### src/rtl/prog_rom_arbiter_if.sv
// ---------------------------------------------------------------------------
// prog_rom_arbiter_if
//   Bundles the three buses that meet at the program RAMROM arbiter:
//     cpu_*  : instruction fetch side (address in, instruction/stall/reset out)
//     load_* : serial program loader side (request, write strobe, status)
//     rom_*  : the single RAMROM port (address/data/we out, read data in)
//   Modports:
//     slave  : the arbiter's view
//     master : the surrounding system's view (fetch unit, loader, RAMROM)
// ---------------------------------------------------------------------------
interface prog_rom_arbiter_if #(
   parameter int ADDR_W = 14,
   parameter int DATA_W = 32
);
   logic [ADDR_W-1:0] cpu_adr;
   logic [DATA_W-1:0] cpu_inst;
   logic              cpu_stall;
   logic              cpu_rst;

   logic              load_req;
   logic              load_we;
   logic [ADDR_W-1:0] load_adr;
   logic [DATA_W-1:0] load_data;
   logic              load_done;
   logic              load_gnt;
   logic              load_ack;
   logic              load_err;
   logic [ADDR_W:0]   load_cnt;

   logic [ADDR_W-1:0] rom_adr;
   logic [DATA_W-1:0] rom_din;
   logic              rom_we;
   logic [DATA_W-1:0] rom_dout;

   modport slave (
      input  cpu_adr, load_req, load_we, load_adr, load_data, load_done, rom_dout,
      output cpu_inst, cpu_stall, cpu_rst, load_gnt, load_ack, load_err, load_cnt,
             rom_adr, rom_din, rom_we
   );

   modport master (
      output cpu_adr, load_req, load_we, load_adr, load_data, load_done, rom_dout,
      input  cpu_inst, cpu_stall, cpu_rst, load_gnt, load_ack, load_err, load_cnt,
             rom_adr, rom_din, rom_we
   );
endinterface

### src/rtl/prog_rom_arbiter.sv
// ---------------------------------------------------------------------------
// prog_rom_arbiter
//   Time-shares the single port of the program RAMROM between CPU instruction
//   fetch and a serial program loader.
//   RUN -> DRAIN -> LOAD -> RELEASE -> RUN
//     RUN     : fetch address drives the RAMROM, read data goes to fetch.
//     DRAIN   : fetch keeps the port for DRAIN_CYCLES while stalled.
//     LOAD    : CPU held in reset, loader owns the port and writes words.
//     RELEASE : CPU still in reset for RELEASE_CYCLES, port back on fetch
//               so the first RUN cycle already has the PC=0 word.
//   Ports:
//     clk     : system clock, all state changes on posedge
//     rst_n   : asynchronous active-low reset
//     bus_if  : prog_rom_arbiter_if.slave (cpu_*, load_*, rom_* signals)
// ---------------------------------------------------------------------------
module prog_rom_arbiter #(
   parameter int ADDR_W         = 14,
   parameter int DATA_W         = 32,
   parameter int ROM_DEPTH      = 16384,
   parameter int DRAIN_CYCLES   = 4,
   parameter int RELEASE_CYCLES = 2
) (
   input  logic                  clk,
   input  logic                  rst_n,
   prog_rom_arbiter_if.slave     bus_if
);

   localparam int CNT_MAX = (DRAIN_CYCLES > RELEASE_CYCLES) ? DRAIN_CYCLES : RELEASE_CYCLES;
   localparam int CNT_W   = (CNT_MAX > 1) ? $clog2(CNT_MAX) : 1;
   localparam logic [CNT_W-1:0]  DRAIN_LOAD = CNT_W'(DRAIN_CYCLES - 1);
   localparam logic [CNT_W-1:0]  REL_LOAD   = CNT_W'(RELEASE_CYCLES - 1);
   localparam logic [ADDR_W:0]   DEPTH_L    = (ADDR_W+1)'(ROM_DEPTH);

   typedef enum logic [1:0] {
      ST_RUN     = 2'd0,
      ST_DRAIN   = 2'd1,
      ST_LOAD    = 2'd2,
      ST_RELEASE = 2'd3
   } state_t;

   state_t            state_q, state_d;
   logic [CNT_W-1:0]  cnt_q, cnt_d;
   logic              ack_q, ack_d;
   logic              err_q, err_d;
   logic [ADDR_W:0]   lcnt_q, lcnt_d;
   logic              in_range;

   // Zero-extend so a ROM_DEPTH of 2**ADDR_W compares correctly.
   assign in_range = ({1'b0, bus_if.load_adr} < DEPTH_L);

   // State register
   always_ff @(posedge clk or negedge rst_n) begin
      if (!rst_n) begin
         state_q <= ST_RUN;
         cnt_q   <= '0;
         ack_q   <= 1'b0;
         err_q   <= 1'b0;
         lcnt_q  <= '0;
      end else begin
         state_q <= state_d;
         cnt_q   <= cnt_d;
         ack_q   <= ack_d;
         err_q   <= err_d;
         lcnt_q  <= lcnt_d;
      end
   end

   // Next-state logic
   always_comb begin
      state_d = state_q;
      cnt_d   = cnt_q;
      ack_d   = 1'b0;
      err_d   = err_q;
      lcnt_d  = lcnt_q;
      case (state_q)
         ST_RUN: begin
            if (bus_if.load_req) begin
               // New session: status from the previous one is discarded here.
               state_d = ST_DRAIN;
               cnt_d   = DRAIN_LOAD;
               err_d   = 1'b0;
               lcnt_d  = '0;
            end
         end
         ST_DRAIN: begin
            // A dropped request is deliberately ignored; the drain always completes.
            if (cnt_q == '0) state_d = ST_LOAD;
            else             cnt_d   = cnt_q - CNT_W'(1);
         end
         ST_LOAD: begin
            if (bus_if.load_we) begin
               if (in_range) begin
                  ack_d = 1'b1;
                  if (lcnt_q != DEPTH_L) lcnt_d = lcnt_q + (ADDR_W+1)'(1);
               end else begin
                  err_d = 1'b1;
               end
            end
            // A write coinciding with done is still performed (rom_we is comb).
            if (bus_if.load_done) begin
               state_d = ST_RELEASE;
               cnt_d   = REL_LOAD;
            end
         end
         ST_RELEASE: begin
            if (cnt_q == '0) state_d = ST_RUN;
            else             cnt_d   = cnt_q - CNT_W'(1);
         end
         default: state_d = ST_RUN;
      endcase
   end

   // Output logic
   always_comb begin
      bus_if.cpu_inst  = '0;
      bus_if.cpu_stall = 1'b0;
      bus_if.cpu_rst   = 1'b0;
      bus_if.load_gnt  = 1'b0;
      bus_if.rom_adr   = bus_if.cpu_adr;
      bus_if.rom_din   = '0;
      bus_if.rom_we    = 1'b0;
      case (state_q)
         ST_RUN: begin
            bus_if.cpu_inst = bus_if.rom_dout;
         end
         ST_DRAIN: begin
            bus_if.cpu_stall = 1'b1;
         end
         ST_LOAD: begin
            bus_if.cpu_stall = 1'b1;
            bus_if.cpu_rst   = 1'b1;
            bus_if.load_gnt  = 1'b1;
            bus_if.rom_adr   = bus_if.load_adr;
            bus_if.rom_din   = bus_if.load_data;
            bus_if.rom_we    = bus_if.load_we && in_range;
         end
         ST_RELEASE: begin
            // Port already back on fetch so PC=0 is read during release.
            bus_if.cpu_stall = 1'b1;
            bus_if.cpu_rst   = 1'b1;
         end
         default: ;
      endcase
   end

   assign bus_if.load_ack = ack_q;
   assign bus_if.load_err = err_q;
   assign bus_if.load_cnt = lcnt_q;

endmodule
### src/flat_wrapper.sv
// flat-port wrapper written by rule: the top's interface ports become plain ports
module prog_rom_arbiter_flat 
#(
   parameter int ADDR_W         = 14,
   parameter int DATA_W         = 32,
   parameter int ROM_DEPTH      = 16384,
   parameter int DRAIN_CYCLES   = 4,
   parameter int RELEASE_CYCLES = 2
)
  (clk, rst_n, bus_if_cpu_adr, bus_if_load_req, bus_if_load_we, bus_if_load_adr, bus_if_load_data, bus_if_load_done, bus_if_rom_dout, bus_if_cpu_inst, bus_if_cpu_stall, bus_if_cpu_rst, bus_if_load_gnt, bus_if_load_ack, bus_if_load_err, bus_if_load_cnt, bus_if_rom_adr, bus_if_rom_din, bus_if_rom_we);
  prog_rom_arbiter_if #(.ADDR_W(ADDR_W), .DATA_W(DATA_W)) bus_if_i ();
  input  logic clk;
  input  logic rst_n;
  input wire logic [$bits(bus_if_i.cpu_adr)-1:0] bus_if_cpu_adr;
  input wire logic [$bits(bus_if_i.load_req)-1:0] bus_if_load_req;
  input wire logic [$bits(bus_if_i.load_we)-1:0] bus_if_load_we;
  input wire logic [$bits(bus_if_i.load_adr)-1:0] bus_if_load_adr;
  input wire logic [$bits(bus_if_i.load_data)-1:0] bus_if_load_data;
  input wire logic [$bits(bus_if_i.load_done)-1:0] bus_if_load_done;
  input wire logic [$bits(bus_if_i.rom_dout)-1:0] bus_if_rom_dout;
  output wire logic [$bits(bus_if_i.cpu_inst)-1:0] bus_if_cpu_inst;
  output wire logic [$bits(bus_if_i.cpu_stall)-1:0] bus_if_cpu_stall;
  output wire logic [$bits(bus_if_i.cpu_rst)-1:0] bus_if_cpu_rst;
  output wire logic [$bits(bus_if_i.load_gnt)-1:0] bus_if_load_gnt;
  output wire logic [$bits(bus_if_i.load_ack)-1:0] bus_if_load_ack;
  output wire logic [$bits(bus_if_i.load_err)-1:0] bus_if_load_err;
  output wire logic [$bits(bus_if_i.load_cnt)-1:0] bus_if_load_cnt;
  output wire logic [$bits(bus_if_i.rom_adr)-1:0] bus_if_rom_adr;
  output wire logic [$bits(bus_if_i.rom_din)-1:0] bus_if_rom_din;
  output wire logic [$bits(bus_if_i.rom_we)-1:0] bus_if_rom_we;
  assign bus_if_i.cpu_adr = bus_if_cpu_adr;
  assign bus_if_i.load_req = bus_if_load_req;
  assign bus_if_i.load_we = bus_if_load_we;
  assign bus_if_i.load_adr = bus_if_load_adr;
  assign bus_if_i.load_data = bus_if_load_data;
  assign bus_if_i.load_done = bus_if_load_done;
  assign bus_if_i.rom_dout = bus_if_rom_dout;
  assign bus_if_cpu_inst = bus_if_i.cpu_inst;
  assign bus_if_cpu_stall = bus_if_i.cpu_stall;
  assign bus_if_cpu_rst = bus_if_i.cpu_rst;
  assign bus_if_load_gnt = bus_if_i.load_gnt;
  assign bus_if_load_ack = bus_if_i.load_ack;
  assign bus_if_load_err = bus_if_i.load_err;
  assign bus_if_load_cnt = bus_if_i.load_cnt;
  assign bus_if_rom_adr = bus_if_i.rom_adr;
  assign bus_if_rom_din = bus_if_i.rom_din;
  assign bus_if_rom_we = bus_if_i.rom_we;
  prog_rom_arbiter #(.ADDR_W(ADDR_W), .DATA_W(DATA_W), .ROM_DEPTH(ROM_DEPTH), .DRAIN_CYCLES(DRAIN_CYCLES), .RELEASE_CYCLES(RELEASE_CYCLES)) u_core (.clk(clk), .rst_n(rst_n), .bus_if(bus_if_i));
endmodule
### config.mk
export PLATFORM = asap7
export DESIGN_NAME = prog_rom_arbiter_flat
export DESIGN_NICKNAME = d
export VERILOG_FILES = /design/src/rtl/prog_rom_arbiter_if.sv /design/src/rtl/prog_rom_arbiter.sv /design/src/flat_wrapper.sv
export SDC_FILE = /design/constraint.sdc
export NUM_CORES = 1
export LEC_CHECK = 0
export BUFFER_PORTS_ARGS = -buffer_cell BUFx3_ASAP7_75t_R
export CAP_MARGIN = 20
export CORE_MARGIN = 1
export CORE_UTILIZATION = 44
export CORNER = TC
export CTS_BUF_LIST = BUFx4_ASAP7_75t_R
export DETAILED_ROUTE_END_ITERATION = 16
export GPL_TIMING_DRIVEN = 0
export HOLD_SLACK_MARGIN = 6.0
export MAX_ROUTING_LAYER = M5
export PLACE_DENSITY = 0.95
export SKIP_LAST_GASP = 1
export SYNTH_ARGS = -nofsm -noshare
export SYNTH_HDL_FRONTEND = slang
export SYNTH_SLANG_ARGS = --single-unit
### constraint.sdc
# times in ps, capacitances in fF
create_clock -name clk -period 455 [get_ports clk]
set_clock_uncertainty 5 [all_clocks]
set_input_delay 45.5 -clock clk [delete_from_list [all_inputs] [get_ports clk]]
set_output_delay 45.5 -clock clk [all_outputs]
set_load 5 [all_outputs]
* Word level (Yosys, flattened, before mapping)
Cells that the tools add are included.
** Storage, ports and cells
- Logic and storage cells :: 48
- Output and inout bits :: 99
- Bits of input ports :: 97
- Flip-flop bits (word level) :: 20
** Operators by class
- Mux-type cells :: 22
- Equality and inequality tests :: 11
- $add $sub $neg :: 2
- Reductions and logical operators :: 9
** Operator list (number)
- 32-bit two-way mux :: 2
- 15-bit two-way mux :: 3
- 15-bit one-hot mux with 2 select lines :: 1
- 15-bit by 1-bit adder with 15-bit output (second input constant) :: 1
- 15-bit inequality test (second input constant) :: 1
- 14-bit two-way mux :: 1
- 2-bit two-way mux :: 7
- 2-bit inequality test (second input constant) :: 4
- 2-bit one-hot mux with 4 select lines :: 1
- 4-bit AND reduction :: 2
- 1-bit two-way mux :: 6
- 2-bit by 1-bit inequality test with 1-bit output (second input constant) :: 3
- 2-bit one-hot mux with 3 select lines :: 1
- 2-bit == test (second input constant) :: 2
- 2-bit logical NOT :: 2
- 2-bit OR reduction :: 2
- 3-bit AND reduction :: 1
- 3-bit OR reduction :: 1
- 2-bit by 1-bit == test with 1-bit output (second input constant) :: 1
- 2-bit nonzero test :: 1
- 2-bit by 1-bit subtractor with 2-bit output (second input constant) :: 1

* Longest topological paths before layout
Gate-level depths: netlist of the first run.
- Word-level depth :: 4
- Mapped depth :: 6

* Worst setup path before layout of the first run
No wires, ideal clock.
- Path type :: flip-flop to flip-flop
- From :: register u_core.lcnt_q[9] (netlist: u_core.bus_if.load_cnt[9])
- To :: register u_core.lcnt_q[14] (netlist: u_core.bus_if.load_cnt[14])
- Setup time :: 18.6 ps
- Clock period less this slack :: 264.5 ps
- Arrival :: 241.0 ps
- Cell stages (with the launch flop) :: 6
- Buffers on the path :: 0
- Setup slack :: 190.5 ps
- Path through :: DFFASRHQNx1 OR5x1 NOR3x2 AND5x2 XNOR2x1 AND2x4
** Between the ends
- Word-level cells in the longest chain between the ends :: 4
- Elaborated cells between the ends (all ways) :: 7
- Those cells by class :: add/sub (1); eq/ne (2); mux (3); reduce/logical (1)
** RTL lines
- from (decl) :: RTL line prog_rom_arbiter.sv:45 : logic [ADDR_W:0] lcnt_q, lcnt_d;
- from (signal assigned) :: RTL line prog_rom_arbiter.sv:64 : lcnt_q <= lcnt_d;
- 15-bit by 1-bit adder with 15-bit output :: RTL line prog_rom_arbiter.sv:94 : if (lcnt_q != DEPTH_L) lcnt_d = lcnt_q + (ADDR_W+1)'(1);
- 15-bit two-way mux :: RTL line prog_rom_arbiter.sv:94
- 15-bit two-way mux :: RTL line prog_rom_arbiter.sv:91 : if (bus_if.load_we) begin
- 15-bit one-hot mux with 2 select lines :: RTL line prog_rom_arbiter.sv:75 : case (state_q)
Several ways; a longest one is shown, not always the timed one. The select of a mux whose other input is x is not followed.
A chain may end at the register's enable or synchronous reset.

* Worst setup path in the final report of the first run
- From :: register u_core.state_q[0]
- To :: output port bus_if_rom_adr[9]
** Between the ends
- Word-level cells in the longest chain between the ends :: 2
** RTL lines
- from (decl) :: RTL line prog_rom_arbiter.sv:41 : state_t state_q, state_d;
- from (signal assigned) :: RTL line prog_rom_arbiter.sv:60 : state_q <= state_d;
- 2-bit == test :: RTL line prog_rom_arbiter.sv:122 : case (state_q)
- 14-bit two-way mux :: RTL line prog_rom_arbiter.sv:122
- to (decl) :: RTL line flat_wrapper.sv:28 : output wire logic [$bits(bus_if_i.rom_adr)-1:0] bus_if_rom_adr;
Every way passes these cells.

==> run_results.csv, run 1 <==
group,metric,value,unit
run_status,status,"finished clean",
synth,yosys.cell_count.top_type,"AND3x1",
sta,holdWs,24.03,ps
synth,synthArstFlopShare,100.0,%
setup_path,cp_cell_sequence,"BUFx2 -> NAND2x1 -> BUFx2 -> BUFx2 -> AO21x1 -> BUFx3",
synth,ys.flop_type,"DFFASRHQNx1",
drt,drc_errors,0,
floorplanning,start_util,45.01,%
synth,netlist.top_cell.by_area,"AND3x1",
synth,yosysTopAreaCellShare,27.20,%
place,hpwl,887,um
global_routing,grt_max_degree,21,
drt,wl_per_cell,1.989,um
clocking,cts-resized-gates,0,
sta,hold_viol,0,
setup_path,critPathLaunch,"u_core.state_q[0]",
setup_path,rrSetupSlack,171,ps
place,routabilityCongestion,0.6909,
clocking,clock_latency,53,ps
finish,area_growth,71.50,%
sta,finalSetupTns,0,ps
sta,tightest_slew,87.11,ps
run,drv_cap,0,
synth,netlist_top_cells_area,"AND3x1 27%, DFFASRHQNx1 27%, BUFx2 6.3%, AO21x1 5.9%, INVx1 4.2%",
floorplanning,io_pins,196,
setup_path,start_kind,"register",
synth,ys_seq_elements,20,
pwr,p_int,281.0,uW
place,port_buffers,194,
clocking,clockBufferDepth,2,
synth,synth.distinct_cells,31,
setup_path,r2r-end,"u_core.bus_if.load_cnt[14]",
setup_path,crit_fanout,10,
sta,fin_crit_sh,77.48,%
drt,firstDrtPassIters,4,
finish,n_fill_cell,346,
setup_path,slowest_stage,"DFFASRHQNx1",
clocking,h-tree-depth,1,
sta,rsz0062_at_grt,"no",
pwr,switching_power,330.2,uW
sta,max_slew_margin,72.78,%
clocking,clock_sinks,20,
pwr,finalPower,611.3,uW
floorplanning,dieArea,99.48,um^2
setup_path,crit_path_frequent_cell,"BUFx2",
pwr,seq_power_share,12.3,%
setup_path,reg2regPathDepth,5,
floorplanning,std_cell_rows,29,
setup_path,endpoint_kind,"output pin",
worst_hold_path,hold_path_class,"primary input to asynchronous set/reset pin",
global_routing,overflow,0,
pwr,power.leakage,47.29,nW
synth,synth_area,27.98,um^2
global_routing,grt_pass1_wl,1.571,mm
drt,drt-initial-drc-count,115,
setup_path,critPathMaxStageDelay,62,ps
floorplanning,dieWidth,9.974,um
sta,setup_slack,102.5,ps
synth,ys.warnings.count,1,
synth,syn_area_per_cell,0.1137,um^2
setup_path,rr_startpoint,"u_core.bus_if.load_cnt[5]",
place,place_ws,163.2,ps
pwr,vdd_ir_drop_max,3.564,mV
setup_path,path_class,"register to output pin",
drt,via_per_inst,6.272,
finish,regArea,7.582,um^2
finish,final_cells,523,
drt,ant_nets,0,
setup_path,worstPathArrival,302,ps
setup_path,worstPathRequired,405,ps
synth,netlist_top_cells_count,"87 x AND3x1, 27 x INVx1, 24 x BUFx2, 20 x DFFASRHQNx1, 19 x AO21x1",
global_routing,track_usage,16.24,%
sta,finalMaxSlewViolations,0,
pwr,clock_power_share,4.8,%
finish,nNetsFinal,563,
pwr,power_switching_share,54.02,%
finish,diodes,0,
clocking,clkTransAtPathRegs,22,ps
clocking,cts_tree,"built",
global_routing,grt_pass1_vias,3188,
sta,period_needed,352.5,ps
place,dpl.cell_count,517,
sta,finalSetupViolCount,0,
drt,num_vias,3280,
clocking,cts_inserted_buffers,3,
drt,wl,1.040,mm
synth,syn_inst,246,
synth,yosysSeqAreaShare,27.10,%
pwr,powerDensity,12740,mW/mm^2
clocking,root_buffer,"BUFx4",
sta,timing.fmax,2837,MHz
floorplanning,die_y,9.974,um
finish,drive_above_1_share,54.41,%
pwr,combPwrFrac,83.0,%
finish,multi_input_area,17.23,um^2
setup_path,endpoint,"bus_if_rom_adr[9]",
floorplanning,core,62.15,um^2
-- worst min-delay path by stage --
stage          startpoint                          to  cells past startpoint
2_1_floorplan       rst_n      u_core.bus_if.load_ack                      0
3_3_place_gp        rst_n  u_core.bus_if.load_cnt[14]                      1
3_5_place_dp        rst_n  u_core.bus_if.load_cnt[14]                      1
4_1_cts             rst_n  u_core.bus_if.load_cnt[14]                      3
5_1_grt             rst_n  u_core.bus_if.load_cnt[14]                      3
6_report            rst_n  u_core.bus_if.load_cnt[14]                      3
-- timing repair --
action	4_1_cts	5_1_grt
endpoints found under the hold margin	20	0
hold buffers	2	0
setup buffers	0	0
endpoints found under the setup margin	0	0
-- registers in the layout, summed over array words and instances (netlist names) --
| name | flops |
|---|---|
| u_core.bus_if.load_cnt | 15 |
| u_core.state_q | 2 |
| u_core.bus_if.load_ack | 1 |
| u_core.cnt_q | 2 |
-- through the flow --
step / utilization (%) / instance area [um^2]
CTS: 77.20 / 47.98
global placement: 76.38 / 47.47
detailed placement: 76.38 / 47.47
floorplan: - / 28.81
global route: 77.20 / 47.98
finish: 77.20 / 47.98
-- worst max-delay path: cells and delay by family, from the launching register on --
| kind | cells | cell delay, ps |
|---|---|---|
| compound gates | 1 | 25 |
| flops | 1 | 62 |
| buf+inv | 4 | 137 |
| simple gates | 1 | 21 |
-- kinds of logic after synthesis --
group,synth area share (%)
buffers and inverters,11.00
AO/OA/AOI/OAI,13.91
flip-flops,27.10
XOR/XNOR,4.065
AND/OR/NAND/NOR,43.62
other,0.3127
-- routing by layer --
metal | up-vias | wire, um | track usage [%]
M3 | 312 | 444 | 23.47
M2 | 1582 | 314 | 24.98
M4 | 124 | 168 | 6.163
M5 | 0 | 113 | 6.898
M7 | - | 0 | -
M1 | 1262 | - | -
M6 | 0 | 0 | -
-- power groups by stage --
stage | combinational [mW] | clock, mW | sequential [mW]
detailed placement | 0.507 | 0 | 0.0759
global placement | 0.502 | 0 | 0.0757
finish | 0.507 | 0.0291 | 0.0750
global route | 0.524 | 0.0306 | 0.0759
floorplan | 0.350 | 0 | 0.0739
CTS | 0.508 | 0.0292 | 0.0747
-- cells in the final DEF (no fill, tap or decap), drive strengths merged --
| master | Yosys | layout |
|---|---|---|
| XNOR2 | 7 | 7 |
| AND2 | 7 | 7 |
| BUF | 25 | 224 |
| AND4 | 6 | 6 |
| NOR2 | 2 | 2 |
| OR5 | 1 | 1 |
| NOR3 | 2 | 2 |
| DFFASRHQN | 20 | 20 |
| OR3 | 6 | 6 |
| TIEHI | 1 | 20 |
| OAI21 | 7 | 7 |
| AO21 | 19 | 19 |
| OA211 | 1 | 1 |
| AND5 | 2 | 2 |
| NAND2 | 5 | 5 |
| OR2 | 5 | 5 |
| TIELO | 1 | 1 |
| AND3 | 87 | 87 |
| AOI21 | 3 | 3 |
| OA21 | 5 | 5 |
| NAND3 | 1 | 1 |
| OR4 | 3 | 3 |
| OAI22 | 3 | 3 |
| INV | 27 | 28 |
-- final cells by class --
| class | instances | share of cell area, % |
|---|---|---|
| Multi-Input combinational cell | 172 | 35.92 |
| Timing Repair Buffer | 196 | 35.67 |
| Sequential cell | 20 | 15.80 |
| Buffer | 25 | 3.950 |
| Tap cell | 58 | 3.525 |
| Inverter | 27 | 2.461 |
| Tie cell | 21 | 1.914 |
| Clock buffer | 3 | 0.6381 |
| Clock inverter | 1 | 0.1215 |
Power figures use the tool's default switching activity.
==> inputs of run 2 (changes only) <==
CORE_UTILIZATION = 41   (was 44)
PLACE_DENSITY = 0.94   (was 0.95)
clock period = 360 ps   (was 455 ps; I/O delays follow)
==> run 2 against run 1 <==
  * Utilization down 5.0 points
  * Cell area unchanged
  * Combinational power is 27% higher
  * Die area grew 5.8%
  * Sequential share of layout area unchanged
  * Flip-flop and latch count stayed put
  * Hold slack worse by 4.8 ps
  * Cell count is 0.19% higher
  * Via count up 0.34%
  * Count of clock-buffer cells in the layout is the same
  * Sequential power increased by 27%
  * Setup slack worse by 84 ps
==> run_results.csv, run 2 (synthesis gave the netlist of run 1 again) <==
group,metric,value,unit
run_status,status,"finished clean",
pwr,switching_power,416.4,uW
clocking,cts_tree,"built",
pwr,power.leakage,47.24,nW
finish,n_fill_cell,385,
setup_path,start_kind,"register",
setup_path,crit_path_frequent_cell,"BUFx2",
clocking,cts_inserted_buffers,3,
place,place_ws,80.47,ps
drt,wirelength_m2,339,um
clocking,root_buffer,"BUFx4",
setup_path,endpoint_kind,"output pin",
run,drv_cap,0,
setup_path,worstPathArrival,300,ps
global_routing,grt_max_degree,21,
pwr,seq_power_share,12.3,%
setup_path,reg2regPathDepth,5,
pwr,clock_power_share,4.4,%
pwr,combPwrFrac,83.2,%
drt,num_vias,3291,
setup_path,rr_startpoint,"u_core.bus_if.load_cnt[4]",
setup_path,critPathMaxStageDelay,62,ps
finish,nNetsFinal,563,
drt,wl_per_cell,1.977,um
global_routing,track_usage,15.21,%
pwr,power_switching_share,54.01,%
floorplanning,die_y,10.26,um
sta,finalMaxSlewViolations,0,
sta,period_needed,341.1,ps
finish,drive_above_1_share,54.31,%
pwr,finalPower,771.0,uW
finish,layout_common_cells,"194 x BUFx3, 87 x AND3x1, 27 x INVx1",
floorplanning,std_cell_rows,30,
sta,fin_crit_sh,94.75,%
finish,layout.cell_area.non_filler,47.98,um^2
place,port_buffers,194,
finish,diodes,0,
finish,postLayoutCoreUtil,72.17,%
finish,area_growth,71.50,%
sta,finalSetupTns,0,ps
drt,firstDrtPassIters,4,
place,routabilityCongestion,0.6870,
worst_hold_path,hold_path_class,"primary input to asynchronous set/reset pin",
clocking,clock_latency,52,ps
drt,ant_nets,0,
sta,timing.fmax,2932,MHz
clocking,clkTransAtPathRegs,21,ps
sta,hold_viol,0,
global_routing,overflow,0,
pwr,powerDensity,16070,mW/mm^2
place,hpwl,904.5,um
floorplanning,start_util,42.08,%
setup_path,path_class,"register to output pin",
finish,final_cells,524,
drt,wl_m3,440,um
drt,route.m4.wl,135,um
floorplanning,core,66.48,um^2
finish,layout.cells.most_common,"BUFx3",
clocking,cts-resized-gates,0,
clocking,clock_sinks,20,
setup_path,rrSetupSlack,77,ps
finish,largest_register_ffs,15,
pwr,vdd_ir_drop_max,4.647,mV
setup_path,critPathBufInv,4,
clocking,h-tree-depth,1,
clocking,clockBufferDepth,2,
setup_path,cp_cell_sequence,"BUFx2 -> NAND2x1 -> BUFx2 -> BUFx2 -> AO21x1 -> BUFx3",
floorplanning,io_pins,196,
floorplanning,dieWidth,10.26,um
drt,drt-initial-drc-count,81,
setup_path,worstPathRequired,319,ps
setup_path,r2r-end,"u_core.bus_if.load_cnt[14]",
clocking,hold_buffers,2,
setup_path,crit_family,"buffers and inverters",
drt,wl,1.036,mm
sta,holdWs,19.24,ps
sta,rsz0062_at_grt,"no",
sta,finalSetupViolCount,0,
floorplanning,dieArea,105.3,um^2
global_routing,grt_pass1_wl,1.597,mm
place,placed_area,47.53,um^2
pwr,p_int,354.6,uW
setup_path,crit_fanout,10,
global_routing,grt_pass1_vias,3236,
sta,max_slew_margin,72.42,%
sta,tightest_slew,88.26,ps
drt,drc_errors,0,
drt,via_per_inst,6.281,
drt,top_layer_used,"M5",
clocking,postCtsSetupRepairBufs,0,
place,dpl.cell_count,519,
sta,setup_slack,18.91,ps
setup_path,slowest_stage,"DFFASRHQNx1",
[run 2: changes by cell type in the layout (fill, tap and decap cells not counted), sizes merged]
| cell | change |
|---|---|
| INV | -1 |
[run 2: worst max path at each step]
stage	startpoint	endpoint	slack (ps)	cells past startpoint
after floorplan	u_core.bus_if.load_cnt[9]	u_core.bus_if.load_cnt[14]	95	5
final	u_core.state_q[0]	bus_if_rom_adr[7]	19	6
after global placement	u_core.state_q[0]	bus_if_rom_adr[3]	83	6
after detailed placement	u_core.state_q[0]	bus_if_rom_adr[7]	80	6
after CTS	u_core.state_q[0]	bus_if_rom_adr[7]	21	6
after global routing	u_core.state_q[0]	bus_if_rom_adr[3]	10	6
[run 2: per-layer routing]
layer / global-route usage, % / vias up
M5: 7.671 / 0
M7: - / -
M2: 22.95 / 1606
M1: - / 1261
M6: - / 0
M3: 21.39 / 300
M4: 5.988 / 124
[run 2: final cells by class]
type                       instances  area [um^2]  share of cell area, %
buffer                            25        1.895                  3.950
multi-input combinational        172        17.23                  35.92
tap                               60        1.750                  3.646
timing repair buffer             196        17.12                  35.67
sequential                        20        7.582                  15.80
tie                               21       0.9185                  1.914
clock buffer                       3       0.3062                 0.6381
inverter                          27        1.181                  2.461
[run 2: worst min-delay path: stages]
cell   delay, ps
BUFx2         13
BUFx3         16
BUFx2         46
[run 2: power groups by stage]
stage	sequential (mW)	clock, mW	combinational (mW)
after detailed placement	0.0963	0	0.641
final	0.0951	0.0341	0.642
after CTS	0.0947	0.0347	0.643
after global routing	0.0963	0.0371	0.663
after floorplan	0.0934	0	0.442
after global placement	0.0956	0	0.635
